This run uses the IHP SG13G2 PDK with a modified .lib file. The gates' delay, capacitance and power values were changed, so the results differ from those of the original IHP SG13G2. The other PDK files (.lef, .gds, wire RC) are unchanged.

`config.mk`:
```
export PLATFORM = ihp-sg13g2
export DESIGN_NAME = iobuf_bus_ctrl
export DESIGN_NICKNAME = d
export VERILOG_FILES = /design/src/rtl/iobuf_bus_ctrl.sv
export SDC_FILE = /design/constraint.sdc
export NUM_CORES = 1
export LEC_CHECK = 0
export ABC_AREA = 1
export BUFFER_PORTS_ARGS = -buffer_cell sg13g2_buf_2
export CORE_AREA = 18 18 81 84
export DETAILED_ROUTE_END_ITERATION = 16
export DIE_AREA = 0 0 99 102
export LIB_FILES = /design/modified/sg13g2_stdcell_typ_1p20V_25C.lib
export PLACE_DENSITY = 0.76
export SYNTH_ARGS = -nofsm -noshare
export SYNTH_HDL_FRONTEND = slang
export SYNTH_SLANG_ARGS = --single-unit
```
`constraint.sdc`:
```
create_clock -name CLK -period 1.5 [get_ports CLK]
set_clock_uncertainty 0.15 [all_clocks]
set_input_delay 0.3 -clock CLK [delete_from_list [all_inputs] [get_ports CLK]]
set_output_delay 0.3 -clock CLK [all_outputs]
set_load 0.05 [all_outputs]
```
`src/rtl/iobuf_bus_ctrl.sv`:
```
`default_nettype none
// ============================================================================
// Module   : iobuf_bus_ctrl
// Brief    : Arbitrating sequencer for a bidirectional IOBUF pad bus with
//            turnaround and read sample-wait enforcement.
// Revision : 1.0 - initial release
// ============================================================================
module iobuf_bus_ctrl #(
  parameter int WIDTH   = 8,
  parameter int TURN    = 2,
  parameter int RD_WAIT = 1
) (
  input  logic             CLK,
  input  logic             CLR_N,
  input  logic             WR_REQ,
  input  logic [WIDTH-1:0] WR_DATA,
  output logic             WR_ACK,
  input  logic             RD_REQ,
  output logic [WIDTH-1:0] RD_DATA,
  output logic             RD_VLD,
  output logic [WIDTH-1:0] PAD_I,
  output logic             PAD_T,
  input  logic [WIDTH-1:0] PAD_O,
  output logic             BUSY
);

  localparam int c_CNT_MAX = (TURN > RD_WAIT) ? TURN : RD_WAIT;
  localparam int c_CW      = (c_CNT_MAX > 2) ? $clog2(c_CNT_MAX) : 1;
  localparam logic [c_CW-1:0] c_TURN_LD  = c_CW'(TURN - 1);
  localparam logic [c_CW-1:0] c_RWAIT_LD = c_CW'(RD_WAIT - 1);
  localparam logic [c_CW-1:0] c_ONE      = c_CW'(1);
  localparam logic [c_CW-1:0] c_ZERO     = '0;

  typedef enum logic [1:0] {
    S_IDLE  = 2'd0,
    S_DRIVE = 2'd1,
    S_RWAIT = 2'd2,
    S_TURN  = 2'd3
  } state_t;

  state_t            state_q, state_d;
  logic [c_CW-1:0]   cnt_q, cnt_d;
  logic              last_q, last_d;
  logic [WIDTH-1:0]  pad_i_q, pad_i_d;
  logic [WIDTH-1:0]  rd_data_q, rd_data_d;
  logic              rd_vld_q, rd_vld_d;
  logic              pad_t_q;
  logic              busy_q;
  logic              w_ack;
  logic              w_grant_wr;
  logic              w_grant_rd;

  // last_q = 1 means the write side won the previous grant.
  assign w_grant_wr = WR_REQ & (~RD_REQ | ~last_q);
  assign w_grant_rd = RD_REQ & (~WR_REQ |  last_q);

  always_comb begin
    state_d   = state_q;
    cnt_d     = cnt_q;
    last_d    = last_q;
    pad_i_d   = pad_i_q;
    rd_data_d = rd_data_q;
    rd_vld_d  = 1'b0;
    w_ack     = 1'b0;
    case (state_q)
      S_IDLE: begin
        if (w_grant_wr) begin
          w_ack   = 1'b1;
          pad_i_d = WR_DATA;
          state_d = S_DRIVE;
          last_d  = 1'b1;
        end else if (w_grant_rd) begin
          state_d = S_RWAIT;
          cnt_d   = c_RWAIT_LD;
          last_d  = 1'b0;
        end
      end
      S_DRIVE: begin
        // A pending read closes the burst after the word on the pad.
        w_ack = ~RD_REQ;
        if (WR_REQ && !RD_REQ) begin
          pad_i_d = WR_DATA;
        end else begin
          state_d = S_TURN;
          cnt_d   = c_TURN_LD;
        end
      end
      S_RWAIT: begin
        if (cnt_q == c_ZERO) begin
          rd_data_d = PAD_O;
          rd_vld_d  = 1'b1;
          state_d   = S_TURN;
          cnt_d     = c_TURN_LD;
        end else begin
          cnt_d = cnt_q - c_ONE;
        end
      end
      S_TURN: begin
        if (cnt_q == c_ZERO) begin
          state_d = S_IDLE;
        end else begin
          cnt_d = cnt_q - c_ONE;
        end
      end
      default: begin
        state_d = S_IDLE;
        cnt_d   = c_ZERO;
      end
    endcase
  end

  always_ff @(posedge CLK or negedge CLR_N) begin
    if (!CLR_N) begin
      state_q   <= S_IDLE;
      cnt_q     <= c_ZERO;
      last_q    <= 1'b0;
      pad_i_q   <= '0;
      rd_data_q <= '0;
      rd_vld_q  <= 1'b0;
      pad_t_q   <= 1'b1;
      busy_q    <= 1'b0;
    end else begin
      state_q   <= state_d;
      cnt_q     <= cnt_d;
      last_q    <= last_d;
      pad_i_q   <= pad_i_d;
      rd_data_q <= rd_data_d;
      rd_vld_q  <= rd_vld_d;
      pad_t_q   <= (state_d != S_DRIVE);
      busy_q    <= (state_d != S_IDLE);
    end
  end

  // Ready is combinational, so it is forced low while reset is asserted.
  assign WR_ACK  = w_ack & CLR_N;
  assign RD_DATA = rd_data_q;
  assign RD_VLD  = rd_vld_q;
  assign PAD_I   = pad_i_q;
  assign PAD_T   = pad_t_q;
  assign BUSY    = busy_q;

endmodule
`default_nettype wire

```
`ihp-sg13g2_excerpts/config.mk`:
```
# From ihp-sg13g2/config.mk (excerpt)
# The design's config.mk overrides what is set with ?=.
export DONT_USE_CELLS += \
sg13g2_lgcp_1 \
sg13g2_sighold \
sg13g2_slgcp_1 \
sg13g2_dfrbp_2
export CORE_MARGIN ?= 17.5
export PLACE_DENSITY ?= 0.65
export MIN_ROUTING_LAYER    ?= Metal2
export MAX_ROUTING_LAYER    ?= Metal5
```
`ihp-sg13g2_excerpts/tech.lef`:
```
# From ihp-sg13g2/lef/sg13g2_tech.lef (excerpt)
LAYER Metal2
  TYPE ROUTING ;
  DIRECTION VERTICAL ;
  PITCH 0.48 ;
  WIDTH 0.20 ;
END Metal2
LAYER Metal3
  TYPE ROUTING ;
  DIRECTION HORIZONTAL ;
  PITCH 0.42 ;
  WIDTH 0.20 ;
END Metal3
LAYER Metal4
  TYPE ROUTING ;
  DIRECTION VERTICAL ;
  PITCH 0.48 ;
  WIDTH 0.20 ;
END Metal4
LAYER Metal5
  TYPE ROUTING ;
  DIRECTION HORIZONTAL ;
  PITCH 0.42 ;
  WIDTH 0.20 ;
END Metal5
# From ihp-sg13g2/lef/sg13g2_stdcell.lef (excerpt)
SITE CoreSite
  CLASS CORE ;
  SIZE 0.48 BY 3.78 ;
END CoreSite
```
`ihp-sg13g2_excerpts/setRC.tcl`:
```
# From ihp-sg13g2/setRC.tcl (excerpt)
# kohm/um and pF/um, for estimates until the routed wires are extracted.
set_layer_rc -layer Metal2 -resistance 2.53519E-03 -capacitance 1.69121E-04
set_layer_rc -layer Metal3 -resistance 1.54329E-03 -capacitance 1.82832E-04
set_layer_rc -layer Metal4 -resistance 6.31424E-04 -capacitance 1.66454E-04
set_layer_rc -layer Metal5 -resistance 6.84051E-04 -capacitance 8.57431E-05
set_wire_rc -signal -resistance 2.07259E-03 -capacitance 1.73072E-04
set_wire_rc -clock -resistance 2.48603E-03 -capacitance 1.44812E-04
```
`ihp-sg13g2_excerpts/modified/cells.lib`:
```
/* Modified .lib (not the original IHP SG13G2 values) */
/* An excerpt, not the whole library; the values are the modified ones that the flow read. It holds,
   for a selection of cell families, the type with the most instances after synthesis of the first
   run. Some cells of the worst setup path after layout of the first run are included. Some of that
   path's arcs have their delay table, with only the index points near the path's slews and loads.
   The other tables are samples, cut to their first index points. Everything else is left out. */
/* /design/modified/sg13g2_stdcell_typ_1p20V_25C.lib (modified) */
library (sg13g2_stdcell_typ_1p20V_25C) {
  delay_model : table_lookup;
  capacitive_load_unit (1,pf);
  leakage_power_unit : "1pW";
  time_unit : "1ns";
  voltage_unit : "1V";
  input_threshold_pct_fall : 50;
  input_threshold_pct_rise : 50;
  nom_voltage : 1.2;
  output_threshold_pct_fall : 50;
  output_threshold_pct_rise : 50;
  slew_lower_threshold_pct_fall : 20;
  slew_lower_threshold_pct_rise : 20;
  slew_upper_threshold_pct_fall : 80;
  slew_upper_threshold_pct_rise : 80;
  power_lut_template (POWER_7x7ds1) {
    variable_1 : input_transition_time;
    variable_2 : total_output_net_capacitance;
  }
  lu_table_template (TIMING_DELAY_7x7ds1) {
    variable_1 : input_net_transition;
    variable_2 : total_output_net_capacitance;
  }
  power_lut_template (passive_POWER_7x1ds1) {
    variable_1 : input_transition_time;
  }
  cell (sg13g2_a21oi_1) {
    area : 9.072;
    cell_leakage_power : 104.174;
    pin (Y) {
      direction : "output";
      function : "!((A1*A2)+B1)";
      internal_power () {
        related_pin : "B1";
        rise_power (POWER_7x7ds1) {
          index_1 ("0.0186, 0.0966");
          index_2 ("0.001, 0.0234");
          values ( \
            "0.00163154, 0.00195706", \
            "0.00158829, 0.00177601" \
          );
        }
      }
    }
    pin (A1) {
      direction : "input";
      capacitance : 0.00244128;
    }
    pin (A2) {
      direction : "input";
      capacitance : 0.00247009;
    }
    pin (B1) {
      direction : "input";
      capacitance : 0.00233141;
    }
  }
  cell (sg13g2_a21oi_2) {
    area : 14.5152;
    pin (Y) {
      direction : "output";
      function : "!((A1*A2)+B1)";
      timing () {
        related_pin : "A1";
        timing_sense : negative_unate;
        timing_type : combinational;
        cell_rise (TIMING_DELAY_7x7ds1) {
          index_1 ("0.0186, 0.0966");
          index_2 ("0.001, 0.0468, 0.078");
          values ( \
            "0.0443968, 0.185661, 0.279762", \
            "0.0699898, 0.219329, 0.313908" \
          );
        }
      }
    }
    pin (A1) {
      direction : "input";
      capacitance : 0.00470856;
    }
    pin (A2) {
      direction : "input";
      capacitance : 0.00492503;
    }
    pin (B1) {
      direction : "input";
      capacitance : 0.00456849;
    }
  }
  cell (sg13g2_buf_2) {
    area : 9.072;
    pin (X) {
      direction : "output";
      function : "A";
      timing () {
        related_pin : "A";
        timing_sense : positive_unate;
        timing_type : combinational;
        cell_rise (TIMING_DELAY_7x7ds1) {
          index_1 ("0.0186, 0.0966");
          index_2 ("0.001, 0.0468, 0.078");
          values ( \
            "0.0818597, 0.184255, 0.248152", \
            "0.136522, 0.240496, 0.304322" \
          );
        }
      }
    }
    pin (A) {
      direction : "input";
      capacitance : 0.00201683;
    }
  }
  cell (sg13g2_buf_8) {
    area : 23.5872;
    cell_leakage_power : 775.813;
    pin (X) {
      direction : "output";
      function : "A";
    }
    pin (A) {
      direction : "input";
      capacitance : 0.00659565;
    }
  }
  cell (sg13g2_dfrbpq_1) {
    area : 48.9888;
    cell_leakage_power : 541.147;
    pin (Q) {
      direction : "output";
      function : "IQ";
    }
    pin (CLK) {
      direction : "input";
      capacitance : 0.00290816;
      internal_power () {
        rise_power (passive_POWER_7x1ds1) {
          index_1 ("0.0186, 0.0966, 0.174");
          values ( \
            "0.0113782, 0.0109803, 0.0110075" \
          );
        }
      }
    }
    pin (D) {
      direction : "input";
      capacitance : 0.0014906;
    }
    pin (RESET_B) {
      direction : "input";
      capacitance : 0.00534099;
    }
    ff (IQ,IQN) {
      clear : "RESET_B'";
      clocked_on : "CLK";
      next_state : "D";
    }
  }
  cell (sg13g2_dfrbpq_2) {
    area : 50.8032;
    pin (Q) {
      direction : "output";
      function : "IQ";
      timing () {
        related_pin : "CLK";
        timing_sense : non_unate;
        timing_type : rising_edge;
        cell_rise (TIMING_DELAY_7x7ds1) {
          index_1 ("0.0186, 0.0966, 0.174");
          index_2 ("0.001, 0.0468");
          values ( \
            "0.274666, 0.392362", \
            "0.336246, 0.453927", \
            "0.378373, 0.496028" \
          );
        }
      }
    }
    pin (CLK) {
      direction : "input";
      capacitance : 0.00291801;
    }
    pin (D) {
      direction : "input";
      capacitance : 0.00149444;
    }
    pin (RESET_B) {
      direction : "input";
      capacitance : 0.00538726;
    }
    ff (IQ,IQN) {
      clear : "RESET_B'";
      clocked_on : "CLK";
      next_state : "D";
    }
  }
  cell (sg13g2_inv_1) {
    area : 5.4432;
    cell_leakage_power : 92.6147;
    pin (Y) {
      direction : "output";
      function : "!(A)";
    }
    pin (A) {
      direction : "input";
      capacitance : 0.00246601;
    }
  }
  cell (sg13g2_inv_2) {
    area : 7.2576;
    pin (Y) {
      direction : "output";
      function : "!(A)";
      timing () {
        related_pin : "A";
        timing_sense : negative_unate;
        timing_type : combinational;
        cell_fall (TIMING_DELAY_7x7ds1) {
          index_1 ("0.0186, 0.0966, 0.174");
          index_2 ("0.001, 0.0468");
          values ( \
            "0.0214555, 0.088867", \
            "0.0424304, 0.145389", \
            "0.0532731, 0.187476" \
          );
        }
      }
    }
    pin (A) {
      direction : "input";
      capacitance : 0.0048804;
    }
  }
  cell (sg13g2_mux2_1) {
    area : 18.144;
    cell_leakage_power : 251.266;
    pin (X) {
      direction : "output";
      function : "(!S*A0)+(S*A1)";
      timing () {
        related_pin : "A0";
        timing_sense : positive_unate;
        timing_type : combinational;
        cell_rise (TIMING_DELAY_7x7ds1) {
          index_1 ("0.0186, 0.0966, 0.174");
          index_2 ("0.001, 0.0234, 0.039");
          values ( \
            "0.087094, 0.164946, 0.213881", \
            "0.126244, 0.204463, 0.253504", \
            "0.152886, 0.232089, 0.281288" \
          );
        }
      }
      internal_power () {
        related_pin : "S";
        rise_power (POWER_7x7ds1) {
          index_1 ("0.0186, 0.0966");
          index_2 ("0.001, 0.0234, 0.039");
          values ( \
            "0.00907677, 0.00945737, 0.00948487", \
            "0.00898543, 0.00934673, 0.00940513" \
          );
        }
      }
    }
    pin (A0) {
      direction : "input";
      capacitance : 0.00264152;
    }
    pin (A1) {
      direction : "input";
      capacitance : 0.00274038;
    }
    pin (S) {
      direction : "input";
      capacitance : 0.00479779;
    }
  }
  cell (sg13g2_nand2_1) {
    area : 7.2576;
    cell_leakage_power : 67.4338;
    pin (Y) {
      direction : "output";
      function : "!(A*B)";
      timing () {
        related_pin : "A";
        timing_sense : negative_unate;
        timing_type : combinational;
        cell_rise (TIMING_DELAY_7x7ds1) {
          index_1 ("0.0186, 0.0966");
          index_2 ("0.001, 0.0234, 0.039");
          values ( \
            "0.036576, 0.139845, 0.209455", \
            "0.070366, 0.208516, 0.280609" \
          );
        }
      }
    }
    pin (A) {
      direction : "input";
      capacitance : 0.00256848;
    }
    pin (B) {
      direction : "input";
      capacitance : 0.00265053;
    }
  }
  cell (sg13g2_nor2_1) {
    area : 7.2576;
    cell_leakage_power : 72.9727;
    pin (Y) {
      direction : "output";
      function : "!(A+B)";
    }
    pin (A) {
      direction : "input";
      capacitance : 0.00334475;
    }
    pin (B) {
      direction : "input";
      capacitance : 0.00321097;
    }
  }
  cell (sg13g2_nor2_2) {
    area : 10.8864;
    pin (Y) {
      direction : "output";
      function : "!(A+B)";
      timing () {
        related_pin : "B";
        timing_sense : negative_unate;
        timing_type : combinational;
        cell_rise (TIMING_DELAY_7x7ds1) {
          index_1 ("0.0186, 0.0966");
          index_2 ("0.001, 0.0234");
          values ( \
            "0.0403792, 0.129112", \
            "0.0670604, 0.173215" \
          );
        }
      }
    }
    pin (A) {
      direction : "input";
      capacitance : 0.00638365;
    }
    pin (B) {
      direction : "input";
      capacitance : 0.00616475;
    }
  }
  cell (sg13g2_o21ai_1) {
    area : 9.072;
    cell_leakage_power : 110.177;
    pin (Y) {
      direction : "output";
      function : "!((A1+A2)*B1)";
      timing () {
        related_pin : "A1";
        timing_sense : negative_unate;
        timing_type : combinational;
        cell_rise (TIMING_DELAY_7x7ds1) {
          index_1 ("0.0186, 0.0966");
          index_2 ("0.001, 0.0234, 0.039");
          values ( \
            "0.0955833, 0.319787, 0.473307", \
            "0.136348, 0.366126, 0.520051" \
          );
        }
      }
    }
    pin (A1) {
      direction : "input";
      capacitance : 0.00350641;
    }
    pin (A2) {
      direction : "input";
      capacitance : 0.00347422;
    }
    pin (B1) {
      direction : "input";
      capacitance : 0.00333802;
    }
  }
}
```
# results with the modified .lib
# Word level (Yosys, flattened, before mapping)
# Index checks and enable logic that the tools add are counted.
dict set report op_classes {
  n_addsub 1
  bitwise_logic 9
  n_reduce_logical 10
  muxes 20
  n_eq_ne 9
}
# cell n
set ops {}
lappend ops {{$mux W8} 2}
lappend ops {{$pmux W8 S2} 1}
lappend ops {{$mux W2} 5}
lappend ops {{$ne A2 B2 Y1 const B} 5}
lappend ops {{$mux W1} 9}
lappend ops {{$pmux W2 S4} 1}
lappend ops {{$reduce_and A3 Y1} 2}
lappend ops {{$reduce_bool A2 Y1} 3}
lappend ops {{$eq A2 B2 Y1 const B} 2}
lappend ops {{$not A1 Y1} 4}
lappend ops {{$pmux W1 S4} 1}
lappend ops {{$reduce_and A2 Y1} 2}
lappend ops {{$and A1 B1 Y1} 3}
lappend ops {{$eq A2 B1 Y1 const B} 1}
lappend ops {{$logic_not A2 Y1} 1}
lappend ops {{$ne A2 B1 Y1 const B} 1}
lappend ops {{$or A1 B1 Y1} 2}
lappend ops {{$pmux W1 S2} 1}
lappend ops {{$logic_and A1 B1 Y1} 1}
lappend ops {{$logic_not A1 Y1} 1}
lappend ops {{$sub A1 B1 Y1 const B} 1}
dict set report word_totals {
  inputBits 20
  regBits 23
  elab_cells 57
  output_inout_bits 20
}

# Depth between registers and ports, before layout
# Gate-level depths: netlist of the first run.
dict set report logic_depth {
  depth_word 7
  depth_mapped 7
}

# Least setup slack after synthesis of the first run
# OpenSTA, ideal clock, no wires.
dict set report synth_path {
  kind {flip-flop to output port}
  start {register state_q[0]}
  end {output WR_ACK}
  required_ps 1050
  path_buffers 2
  t_arrival_ps 1146
  slack_ps -96
  stages_incl_launch_ff 6
  cell_sequence {dfrbpq_1 buf_8 nor2_1 nand2_1 buf_2 a21oi_1}
}
dict set report synth_between {
  elab_chain_cells 3
  word_cells_on_any_way 4
  classes_between {eq/ne: 1; mux: 1; bitwise: 1; reduce/logical: 1}
}
# item line_no
set synth_rtl {}
lappend synth_rtl {{start, declared} 41} ;# state_t state_q, state_d;
lappend synth_rtl {{start signal, assigned} 123} ;# state_q <= state_d;
lappend synth_rtl {{$eq A2 B1 Y1 / $logic_not A2 Y1 (equally long branches)} 65} ;# case (state_q)
lappend synth_rtl {{$pmux W1 S2 (*)} 65}
lappend synth_rtl {{$and A1 B1 Y1 (*)} 135} ;# assign WR_ACK = w_ack & CLR_N;
lappend synth_rtl {{end, declared} 17} ;# output logic WR_ACK,
# Every way passes the cells marked *; elsewhere a longest branch is shown, timed or not.

# Worst setup path in the final report of the first run
dict set report layout_path {
  start {register state_q[0]}
  end {register pad_i_q[3], in the netlist PAD_I[3]}
}
dict set report layout_between {
  elab_chain_cells 3
  word_cells_on_any_way 7
  classes_between {eq/ne: 3; mux: 1; reduce/logical: 3}
}
# item line_no
set layout_rtl {}
lappend layout_rtl {{$eq A2 B1 Y1 / $logic_not A2 Y1 (equally long branches)} 65}
lappend layout_rtl {{$ne A2 B2 Y1 (no line) / $reduce_bool A2 Y1 (equally long branches)} -}
lappend layout_rtl {{$reduce_and A3 Y1 (no line)} -}
lappend layout_rtl {{end signal, assigned} 126} ;# pad_i_q <= pad_i_d;
lappend layout_rtl {{end, declared} 44} ;# logic [WIDTH-1:0] pad_i_q, pad_i_d;
# Parallel ways exist; a longest one is shown, timed or not.
# A chain may end at the register's enable or synchronous reset.

# The excerpt's cells in the synthesized netlist of the first run
# cell_type n total_area_um2
set synth_cell_usage {}
lappend synth_cell_usage {a21oi_1 25 226.8}
lappend synth_cell_usage {dfrbpq_1 23 1126.7}
lappend synth_cell_usage {inv_1 22 119.8}
lappend synth_cell_usage {mux2_1 8 145.2}
lappend synth_cell_usage {nand2_1 7 50.8}
lappend synth_cell_usage {nor2_1 4 29.0}
lappend synth_cell_usage {buf_8 1 23.6}
lappend synth_cell_usage {a21oi_2 1 14.5}
lappend synth_cell_usage {nor2_2 1 10.9}
lappend synth_cell_usage {buf_2 1 9.1}
lappend synth_cell_usage {o21ai_1 1 9.1}
lappend synth_cell_usage {{other types (4)} 4 45.4}
lappend synth_cell_usage {{all cells} 98 1810.8}

# Worst setup path after layout of the first run, arc by arc
# Loads are pin plus wire capacitance. Wire resistance can move a delay away from a plain table lookup.
dict set report layout_launch {
  kind {flip-flop to flip-flop}
  launch_clk_at_ns 0.2923
}
# cell_type pins edge_in_out input_wire_delay_ns in_slew_ns output_load_pF arc_delay_ns t_out_ns
set layout_arcs {}
lappend layout_arcs {dfrbpq_2 CLK->Q rise->rise 0.0000 0.1010 0.0169 0.3794 0.6717}
lappend layout_arcs {inv_2 A->Y rise->fall 0.0002 0.0773 0.0088 0.0532 0.7252}
lappend layout_arcs {nor2_2 B->Y fall->rise 0.0002 0.0355 0.0110 0.0876 0.8129}
lappend layout_arcs {buf_1 A->X rise->rise 0.0001 0.0851 0.0031 0.1229 0.9360}
lappend layout_arcs {buf_2 A->X rise->rise 0.0000 0.0367 0.0137 0.1230 1.0590}
lappend layout_arcs {buf_8 A->X rise->rise 0.0001 0.0567 0.0240 0.1217 1.1808}
lappend layout_arcs {a21oi_2 A1->Y rise->fall 0.0004 0.0388 0.0352 0.1230 1.3042}
lappend layout_arcs {buf_8 A->X fall->fall 0.0013 0.1310 0.0168 0.1707 1.4762}
lappend layout_arcs {a21oi_2 A1->Y fall->rise 0.0002 0.0380 0.0084 0.0740 1.5504}
dict set report layout_path_end {
  t_arrival_ns 1.5505
  required_ns 1.4350
  slack_ns -0.1155
}

# results with the modified .lib
==> metrics.md, run 1 <==
| Metric | Value |
|---|---|
| Share of layout cells above drive strength 1 | `50.3%` |
| Register area share after synthesis | `62.2%` |
| Largest net degree at the start of global routing | `9` |
| Crit path kind | `reg2reg` |
| GRT overflow | `0` |
| Synthesized area | `1810 um^2` |
| Synth unique cells | `15` |
| Final Slew Violations | `0` |
| Later-pin clock latency in the skew report | `0.29 ns` |
| Pwr dens | `1020 nW/um^2` |
| Initial antenna violation count | `0` |
| CTS Buffer Depth | `2` |
| Post-Synthesis Cells | `98` |
| Final Cell Area | `2630 um^2` |
| Filler cells | `197` |
| H-Tree Depth | `2` |
| Max-fanout violation count | `0` |
| Final Setup Violations | `20` |
| Clock-pin slew on the worst setup and hold paths | `0.10 ns` |
| Vias in the first global route | `937` |
| Taps Inserted | `0` |
| Hold Path Class | `in2reg` |
| Drt pass-1 iters | `4` |
| Startpoint Class | `flip-flop` |
| Clock share of power | `6.6%` |
| Setup ws final | `-0.116 ns` |
| WHS Path Cells | `3` |
| DP Area | `2270 um^2` |
| Crit path max fanout | `5` |
| Leak | `0.136 uW` |
| Via count | `920` |
| R2R depth | `8` |
| Final WL | `4100 um` |
| Hold EP | `PAD_I[4]` |
| Gr usage total | `5.36%` |
| Area leader, netlist | `dfrbpq_1` |
| # diodes | `0` |
| Syn_nets | `118` |
| Syn avg cell area | `18.5 um^2` |
| Switching Share | `36.8%` |
| Area contributors post-synth | `dfrbpq_1, a21oi_1, mux2_1, inv_1, nand2_1` |
| Core Area | `4010 um^2` |
| Critical path required time | `1.43 ns` |
| Reg-to-reg startpoint | `state_q[0]` |
| CTS Buf Count | `5` |
| Die ar. | `10100 um^2` |
| First-pass GRT wire length | `5790 um` |
| Sequential power share | `50.0%` |
| Min Clock Period, post-route | `1.62 ns` |
| GPL Wtd Cong | `0.470` |
| Antenna viol nets, final | `0` |
| Combinational fraction of design power | `43.4%` |
| Peak VDD IR | `0.00532 V` |
| Psw | `992 uW` |
| Tcrit/Tclk final | `108%` |
| Drt first-iter violations | `65` |
| # IOs | `40` |
| Hold Vio Cnt, Final | `0` |
| Max-Cap Viols | `0` |
| DR vias/cell | `5.38` |
| RSZ-0062 raised after global routing | `true` |
| Least-Margin Pin Slew | `0.258 ns` |
| Die Height | `102 um` |
| DR WL/cell | `24.0 um` |
| Port bufs | `39` |
| Clock Sinks | `23` |
| Int Power | `1700 uW` |
| Worst hold start | `WR_DATA[4]` |
| Layout Utilization | `65.6%` |
| Worst R2R End | `PAD_I[3]` |
| CTS Hold Bufs | `0` |
| Worst slack, placed | `0.00637 ns` |
| Share of the synthesized area in the top cell type | `62.2%` |
| Nets | `192` |
| Initial core utilization | `45.2%` |
| CTS root buf | `buf_2` |
| Critical Path End Type | `flip-flop` |
| Area of the multi-input gates | `635 um^2` |
| # rows | `17` |
| # DRC | `0` |
| R2r setup slk | `-0.12 ns` |
| Tot Pwr | `2690 uW` |
| CP Data Arrival Time | `1.55 ns` |
| HPWL Detailed | `2850 um` |
| Sequential Area | `1130 um^2` |
| Synth warn | `1` |
| Area grow syn2layout | `45.3%` |
| Die Width | `99 um` |
| CTS tree | `built` |
| Failing checks | `negative setup slack` |
| Slew headroom | `89.7%` |
| Outcome | `finished, violations left` |
| Fmax | `619 MHz` |
| #FFs+latches synth | `23` |
## metal layers
metal	wire length (um)	GRT usage, %
Metal5	0	0
Metal2	2530	14.9
Metal4	109	0
Metal3	1460	7.36
## worst max-delay path by stage
stage          depth (start not counted)  startpoint  slack (ns)  endpoint
5_1_grt                                8  state_q[0]       -0.20  PAD_I[3]
6_report                               8  state_q[0]       -0.12  PAD_I[3]
3_5_place_dp                           8      RD_REQ       0.006  PAD_I[0]
4_1_cts                                5  state_q[0]       -0.09    WR_ACK
3_3_place_gp                           8      RD_REQ        0.06  PAD_I[5]
2_1_floorplan                          5  state_q[0]        0.05    WR_ACK
## sequential cells by signal, summed over array words and instances, names as in the netlist
name and cells:
BUSY 1, PAD_I 8, PAD_T 1, RD_DATA 8
RD_VLD 1, cnt_q 1, last_q 1, state_q 2
## cells by family (layout without fill, tap and decap cells)
kind of cell           after synthesis  after routing  synth area share, %
and+or+nand+nor                     16             16                 7.52
buffers and inverters               24             97                 8.42
DFF                                 23             23                 62.2
AOI/OAI and AO/OA                   27             27                 13.8
muxes                                8              8                 8.02
## cells in the mapped netlist
| master | n |
|---|---|
| a21oi_1 | 25 |
| dfrbpq_1 | 23 |
| inv_1 | 22 |
| mux2_1 | 8 |
| nand2_1 | 7 |
| nor2_1 | 4 |
| a21oi_2 | 1 |
| buf_2 | 1 |
| buf_8 | 1 |
| nand2_2 | 1 |
| nand3_1 | 1 |
| nor2_2 | 1 |
| nor2b_1 | 1 |
| nor3_2 | 1 |
| o21ai_1 | 1 |
## layout make-up
| cell class | instances | share of cell area (%) |
|---|---|---|
| flip-flops and latches | 23 | 43.0 |
| clock buffers | 6 | 2.28 |
| repair buffers | 69 | 25.8 |
| inverters | 22 | 4.83 |
| multi-input cells | 51 | 24.1 |
## stage by stage
step	TNS, ns	hold slack, ns	instances
6_report	-1.47	0.0497	171
5_1_grt	-3.14	0.00290	171
4_1_cts	-0.0905	0.0288	164
3_5_place_dp	0	0.274	153
3_3_place_gp	0	0.268	153
2_1_floorplan	0	0.267	98
## what timing repair did
action                                  CTS  global route
resized for setup                        11            32
setup buffers                             5             7
endpoints found under the setup margin    5            21
pin swaps                                 4             7
## power by group through the flow
stage / clock network, uW / logic, uW / registers, uW
2_1_floorplan: 0 / 346 / 1720
3_3_place_gp: 0 / 925 / 1350
3_5_place_dp: 0 / 943 / 1360
4_1_cts: 186 / 992 / 1340
5_1_grt: 211 / 1260 / 1370
6_report: 179 / 1170 / 1350
## cells in the final DEF, fill, tap and decap left out, drive strengths merged
master,netlist,final
nor2,5,5
a21oi,26,26
inv,22,22
nor3,1,1
mux2,8,8
nand2,8,8
nor2b,1,1
nand3,1,1
dfrbpq,23,23
o21ai,1,1
buf,2,75
## critical path: stages, from the launching register on
cell	delay (ns)
dfrbpq_2	0.38
inv_2	0.05
nor2_2	0.09
buf_1	0.12
buf_2	0.12
buf_8	0.12
a21oi_2	0.12
buf_8	0.17
a21oi_2	0.07
No activity file was read; power rests on OpenSTA's default activity.
==> run 2, diff against run 1 <==
Settings changed: ABC_AREA 1 to not set, PLACE_DENSITY 0.76 to 0.75.
# results with the modified .lib
==> run 2 against run 1 <==
Effect of this change: the flow still finishes with violations (negative setup slack); count of clock-buffer cells in the layout grew 2; clock power grew 7%; cell count shrank 21%; synthesized cell count shrank 28%; routed wire length shrank 19%; global-route usage shrank 0.52 points; total power shrank 5.8%; largest power group unchanged; highest routed layer unchanged.
==> metrics.md, run 2 <==
| Metric | Value |
|---|---|
| Outcome | `finished, violations left (unchanged)` |
| Failing checks | `negative setup slack (unchanged)` |
| CTS Hold Bufs | `0 (unchanged)` |
| Metal2 wire length | `1860 um (was 2530 um)` |
| Setup ws final | `-0.306 ns (was -0.116 ns)` |
| Synth unique cells | `21 (was 15)` |
| Area leader, netlist | `dfrbpq_1 (unchanged)` |
| Synthesized area | `1770 um^2 (was 1810 um^2)` |
| Layout Utilization | `58.8% (was 65.6%)` |
| Share of layout cells above drive strength 1 | `43.0% (was 50.3%)` |
| Die Width | `99 um (unchanged)` |
| #FFs+latches synth | `23 (unchanged)` |
| WHS Path Cells | `2 (was 3)` |
| GRT overflow | `0 (unchanged)` |
| Metal4 wire len | `45 um (was 109 um)` |
| Setup TNS | `-0.389 ns (was -1.47 ns)` |
| Max-Cap Viols | `0 (unchanged)` |
| Wire length on Metal3 | `1400 um (was 1460 um)` |
| DR vias/cell | `5.21 (was 5.38)` |
| Share of the synthesized area in the top cell type | `63.6% (was 62.2%)` |
| Later-pin clock latency in the skew report | `0.29 ns (about the same)` |
| CTS Buffer Depth | `2 (unchanged)` |
| Port bufs | `39 (unchanged)` |
| Final Setup Violations | `11 (was 20)` |
| Tcrit/Tclk final | `120% (was 108%)` |
| Worst setup path start | `state_q[0] (unchanged)` |
| Most frequent cells in the layout | `buf_2, dfrbpq_1, mux2_1, buf_1, buf_8 (was buf_2, dfrbpq_1, inv_1)` |
| Leak | `0.155 uW (was 0.136 uW)` |
| Commonest non-fill, non-tap cell in the layout | `buf_2 (unchanged)` |
| # diodes | `0 (unchanged)` |
| Area contributors post-synth | `dfrbpq_1, mux2_1, buf_16, nand2b_1, a221oi_1 (was dfrbpq_1, a21oi_1, mux2_1, inv_1, nand2_1)` |
| Largest net degree at the start of global routing | `8 (was 9)` |
| Drt first-iter violations | `48 (was 65)` |
| # IOs | `40 (unchanged)` |
| Core Area | `4010 um^2 (unchanged)` |
| Peak VDD IR | `0.00279 V (was 0.00532 V)` |
| Cell Chain, Critical Path | `o21ai_1, and4_2, buf_8 (was inv_2, nor2_2, buf_1, buf_2, buf_8, a21oi_2, buf_8, a21oi_2)` |
| Hold EP | `RD_DATA[3] (was PAD_I[4])` |
| Syn_nets | `91 (was 118)` |
| Top-count cell post-synth | `dfrbpq_1 (was a21oi_1)` |
| Worst hold start | `PAD_O[3] (was WR_DATA[4])` |
| Nets | `154 (was 192)` |
| Slew headroom | `87.6% (was 89.7%)` |
| Die ar. | `10100 um^2 (unchanged)` |
| Max-fanout violation count | `0 (unchanged)` |
| Initial core utilization | `44.2% (was 45.2%)` |
| Gr usage total | `4.84% (was 5.36%)` |
| Clock Sinks | `23 (unchanged)` |
| CTS root buf | `buf_2 (unchanged)` |
| CP Data Arrival Time | `1.36 ns (was 1.55 ns)` |
| Tot Pwr | `2540 uW (was 2690 uW)` |
| Final WL | `3310 um (was 4100 um)` |
| Antenna viol nets, final | `0 (unchanged)` |
| Buffers & Inverters on Critical Path | `1 (was 5)` |
| CTS tree | `built (unchanged)` |
| First-pass GRT wire length | `5100 um (was 5790 um)` |
| Via count | `703 (was 920)` |
| Crit-path leading delay family | `simple AND/OR/NAND/NOR gates (was buffers and inverters)` |
| Register area share after synthesis | `63.6% (was 62.2%)` |
| Max stage delay on crit path | `0.37 ns (was 0.38 ns)` |
| Drt pass-1 iters | `4 (unchanged)` |
| GPL Wtd Cong | `0.470 (about the same)` |
| Worst slack, placed | `-0.0317 ns (was 0.00637 ns)` |
| # rows | `17 (unchanged)` |
| Die Height | `102 um (unchanged)` |
| Taps Inserted | `0 (unchanged)` |
| DR WL/cell | `24.5 um (was 24.0 um)` |
| Crit path max fanout | `3 (was 5)` |
| Min Clock Period, post-route | `1.81 ns (was 1.62 ns)` |
| Worst path slowest cell | `and4_2 (was dfrbpq_2)` |
| Top post-synthesis cells by count | `dfrbpq_1, mux2_1, inv_1, nand2b_1 (was a21oi_1, dfrbpq_1, inv_1)` |
| H-Tree Depth | `2 (unchanged)` |
| Hold Vio Cnt, Final | `0 (unchanged)` |
| CTS Buf Count | `5 (unchanged)` |
| Final Slew Violations | `0 (unchanged)` |
| Critical path required time | `1.05 ns (was 1.43 ns)` |
| Fmax | `554 MHz (was 619 MHz)` |
| # DRC | `0 (unchanged)` |
| Pwr dens | `1080 nW/um^2 (was 1020 nW/um^2)` |
| HPWL Detailed | `2610 um (was 2850 um)` |
| Vias in the first global route | `767 (was 937)` |
| Synth warn | `1 (unchanged)` |
| Startpoint Class | `flip-flop (unchanged)` |
| Crit path kind | `reg2out (was reg2reg)` |
| Critical Path End Type | `output pin (was flip-flop)` |
| R2r setup slk | `-0.01 ns (was -0.12 ns)` |
| Reg-to-reg startpoint | `state_q[1] (was state_q[0])` |
| Least-Margin Pin Slew | `0.311 ns (was 0.258 ns)` |
| R2R depth | `5 (was 8)` |
| Worst R2R End | `RD_DATA[0] (was PAD_I[3])` |
| RSZ-0062 raised after global routing | `true (unchanged)` |
| Clock-pin slew on the worst setup and hold paths | `0.11 ns (was 0.10 ns)` |
| Post-Synthesis Cells | `71 (was 98)` |
| Hold Path Class | `in2reg (unchanged)` |
| Main synth FF type | `dfrbpq_1 (unchanged)` |
| Initial antenna violation count | `0 (unchanged)` |
| Syn avg cell area | `24.9 um^2 (was 18.5 um^2)` |
| Area grow syn2layout | `33.1% (was 45.3%)` |
[run 2: what timing repair did]
item                       in CTS  in global routing
pin swaps                       2                  0
resized for setup               6                  8
setup endpoints to repair      12                 18
setup buffers                   1                  3
[run 2: metrics by stage]
step | std cells | area (um^2) | hold slack, ns
finish | 135 | 2360 | 0.0823
global route | 135 | 2360 | 0.0198
CTS | 132 | 2280 | 0.0604
detailed placement | 124 | 2170 | 0.308
global placement | 124 | 2170 | 0.307
floorplan | 71 | 1770 | 0.286
[run 2: layout make-up]
class                           count  area (um^2)
Sequential cell                    23         1130
Clock buffer                        8         74.4
Timing Repair Buffer               59          582
Fill cell                         215         1650
Inverter                            4         21.8
Multi-Input combinational cell     41          548
[run 2: worst max path at each step]
stage	endpoint	slack, ns	cells after the start
after floorplan	WR_ACK	-0.08	3
after global placement	WR_ACK	-0.01	4
after detailed placement	WR_ACK	-0.03	4
after CTS	WR_ACK	-0.32	3
after global routing	WR_ACK	-0.41	3
final	WR_ACK	-0.31	3
[run 2: cells by family (layout without fill, tap and decap cells)]
| group | count (synthesis) | after routing | share of synthesized area, % |
|---|---|---|---|
| multiplexers | 16 | 16 | 16.4 |
| AND/OR/NAND/NOR | 18 | 18 | 9.53 |
| AO/OA/AOI/OAI | 7 | 7 | 4.51 |
| flip-flops | 23 | 23 | 63.6 |
| buffers and inverters | 7 | 71 | 5.94 |
[run 2: layer usage]
metal / track usage [%] / part of all wire (%) / up-vias
Metal1: - / - / 391
Metal3: 7.66 / 42 / 8
Metal2: 12.1 / 56 / 304
Metal5: 0 / 0 / -
Metal4: 0 / 1.4 / 0
[run 2: where the power goes]
group	total (uW)	switching [uW]	internal (uW)
registers	1350	84.0	1260
clock network	191	126	64.8
logic	998	642	355
total	2540	853	1680
==> run 3, diff against run 2 <==
--- a/config.mk
+++ b/config.mk
@@ -8,6 +8,8 @@
 export BUFFER_PORTS_ARGS = -buffer_cell sg13g2_buf_2
 export CORE_AREA = 18 18 81 84
+export CTS_BUF_LIST = sg13g2_buf_4 sg13g2_buf_8
 export DETAILED_ROUTE_END_ITERATION = 16
 export DIE_AREA = 0 0 99 102
+export GPL_ROUTABILITY_DRIVEN = 0
 export LIB_FILES = /design/modified/sg13g2_stdcell_typ_1p20V_25C.lib
 export PLACE_DENSITY = 0.75
==> constraint.sdc (replaced) <==
create_clock -name CLK -period 1.5 [get_ports CLK]
set_clock_uncertainty 0.15 [all_clocks]
set_input_delay 0.075 -clock CLK [delete_from_list [all_inputs] [get_ports CLK]]
set_output_delay 0.075 -clock CLK [all_outputs]
set_load 0.05 [all_outputs]
# results with the modified .lib
==> run 3 against run 2 <==
Effect of this change: non-clock buffer count grew 13; register-to-register slack gained 0.09 ns; setup slack gained 0.29 ns; largest power group unchanged; the run still ends with negative setup slack unresolved; via count rose by 11%; first-iteration DRC count shrank 29%; clock power is 14% higher.
==> metrics.md, run 3 (same netlist as run 2, synthesis figures left out) <==
| Metric | Value |
|---|---|
| Hold Vio Cnt, Final | `0 (unchanged)` |
| Commonest non-fill, non-tap cell in the layout | `buf_2 (unchanged)` |
| GRT overflow | `0 (unchanged)` |
| DP Area | `2120 um^2 (was 2170 um^2)` |
| Share of layout cells above drive strength 1 | `37.7% (was 43.0%)` |
| WHS Path Cells | `3 (was 2)` |
| Reg-to-reg startpoint | `state_q[0] (was state_q[1])` |
| Tot Pwr | `2580 uW (was 2540 uW)` |
| CTS Buf Count | `5 (unchanged)` |
| DR vias/cell | `5.33 (was 5.21)` |
| Max-Cap Viols | `0 (unchanged)` |
| # IOs | `40 (unchanged)` |
| Final Slew Violations | `0 (unchanged)` |
| Final Cell Area | `2610 um^2 (was 2360 um^2)` |
| CTS root buf | `buf_4 (was buf_2)` |
| Hold Path Class | `in2reg (unchanged)` |
| # diodes | `0 (unchanged)` |
| Die ar. | `10100 um^2 (unchanged)` |
| Hold EP | `cnt_q (was RD_DATA[3])` |
| H-Tree Depth | `2 (unchanged)` |
| CP Data Arrival Time | `1.29 ns (was 1.36 ns)` |
| Initial core utilization | `44.2% (unchanged)` |
| Leak | `0.145 uW (was 0.155 uW)` |
| Worst slack, placed | `0.0851 ns (was -0.0317 ns)` |
| CTS tree | `built (unchanged)` |
| Setup ws final | `-0.0170 ns (was -0.306 ns)` |
| Worst hold start | `RD_REQ (was PAD_O[3])` |
| Crit path max fanout | `3 (unchanged)` |
| Drt first-iter violations | `34 (was 48)` |
| Clock Sinks | `23 (unchanged)` |
| Slew headroom | `86.7% (was 87.6%)` |
| Metal4 wire len | `77 um (was 45 um)` |
| R2R depth | `5 (unchanged)` |
| Nets | `167 (was 154)` |
| Inst Count DP | `117 (was 124)` |
| Peak VDD IR | `0.00534 V (was 0.00279 V)` |
| Setup TNS | `-0.0170 ns (was -0.389 ns)` |
| Cell Chain, Critical Path | `o21ai_1, and4_1, buf_8 (was o21ai_1, and4_2, buf_8)` |
| Max stage delay on crit path | `0.34 ns (was 0.37 ns)` |
| # rows | `17 (unchanged)` |
| Least-Margin Pin Slew | `0.332 ns (was 0.311 ns)` |
| Clock-pin slew on the worst setup and hold paths | `0.06 ns (was 0.11 ns)` |
| Min Clock Period, post-route | `1.52 ns (was 1.81 ns)` |
| Critical Path End Type | `output pin (unchanged)` |
| Die Height | `102 um (unchanged)` |
| Worst R2R End | `PAD_I[5] (was RD_DATA[0])` |
| Initial antenna violation count | `0 (unchanged)` |
| Largest net degree at the start of global routing | `9 (was 8)` |
| Port bufs | `39 (unchanged)` |
| Vias in the first global route | `866 (was 767)` |
| Via count | `778 (was 703)` |
| Failing checks | `negative setup slack (unchanged)` |
| Pwr dens | `985 nW/um^2 (was 1080 nW/um^2)` |
| Final Setup Violations | `1 (was 11)` |
| Antenna viol nets, final | `0 (unchanged)` |
| Crit path kind | `reg2out (unchanged)` |
| # DRC | `0 (unchanged)` |
| Drt pass-1 iters | `4 (unchanged)` |
| Wire length on Metal3 | `1520 um (was 1400 um)` |
| Tcrit/Tclk final | `101% (was 120%)` |
| Die Width | `99 um (unchanged)` |
| Taps Inserted | `0 (unchanged)` |
| Startpoint Class | `flip-flop (unchanged)` |
| Critical path required time | `1.27 ns (was 1.05 ns)` |
| RSZ-0062 raised after global routing | `true (unchanged)` |
| R2r setup slk | `0.08 ns (was -0.01 ns)` |
| Area grow syn2layout | `47.6% (was 33.1%)` |
| Worst path slowest cell | `and4_1 (was and4_2)` |
| Gr usage total | `5.39% (was 4.84%)` |
| Later-pin clock latency in the skew report | `0.28 ns (was 0.29 ns)` |
| Metal2 wire length | `2050 um (was 1860 um)` |
| Final WL | `3650 um (was 3310 um)` |
| Post-Layout Cell Count | `146 (was 135)` |
| Most frequent cells in the layout | `buf_2, dfrbpq_1, dlygate4sd3_1 (was buf_2, dfrbpq_1, mux2_1, buf_1, buf_8)` |
| Outcome | `finished, violations left (unchanged)` |
| HPWL Detailed | `2510 um (was 2610 um)` |
| Max-fanout violation count | `0 (unchanged)` |
| DR WL/cell | `25.0 um (was 24.5 um)` |
| Fmax | `659 MHz (was 554 MHz)` |
| CTS Buffer Depth | `2 (unchanged)` |
| Core Area | `4010 um^2 (unchanged)` |
| First-pass GRT wire length | `5790 um (was 5100 um)` |
run 3: cell count changes in the layout (fill, tap and decap cells not counted):
cell           change
dlygate4sd3_1     +19
buf_1              -7
buf_2              -5
buf_4              +5
and4_1             +1
and4_2             -1
buf_8              -1
nor2b_1            +1
nor2b_2            -1
run 3: how the worst max path moves through the flow:
stage,start,endpoint,slack [ns]
6_report,state_q[0],WR_ACK,-0.02
2_1_floorplan,state_q[0],WR_ACK,0.07
3_5_place_dp,state_q[1],RD_DATA[2],0.09
4_1_cts,state_q[0],WR_ACK,-0.008
5_1_grt,state_q[0],WR_ACK,-0.13
3_3_place_gp,state_q[1],RD_DATA[4],0.12
run 3: what timing repair did:
item,CTS,global route
hold endpoints to repair,22,0
setup buffers,4,0
hold buffers,19,0
setup endpoints to repair,1,17
gates resized for setup,5,7
pin swaps,2,0
run 3: through the flow:
stage	util, %	hold slack, ns
floorplan	-	0.0773
global placement	52.9	0.191
detailed placement	52.9	0.192
CTS	64.0	0.0278
global route	65.2	0.0244
finish	65.2	0.0369
run 3: critical path: cells and delay by family (launching register included):
| family | cells | cell delay (ns) |
|---|---|---|
| buffers and inverters | 1 | 0.18 |
| AOI/OAI and AO/OA | 1 | 0.16 |
| and+or+nand+nor | 1 | 0.34 |
| DFF | 1 | 0.33 |
run 3: layout make-up:
cell class	count	area, um^2
Fill cell	179	1400
Multi-Input combinational cell	41	543
Inverter	4	21.8
Timing Repair Buffer	72	833
Sequential cell	23	1130
Clock buffer	6	87.1
run 3: metal layers:
metal,vias up,global-route usage [%],share of wire (%)
Metal2,345,13.4,56
Metal3,17,8.62,42
Metal5,-,0,0
Metal4,0,0,2.1
Metal1,416,-,-
run 3: where the power goes:
part           total, uW  switching [uW]  internal (uW)
registers           1350            80.8           1270
clock network        217             127           90.6
logic               1010             649            358
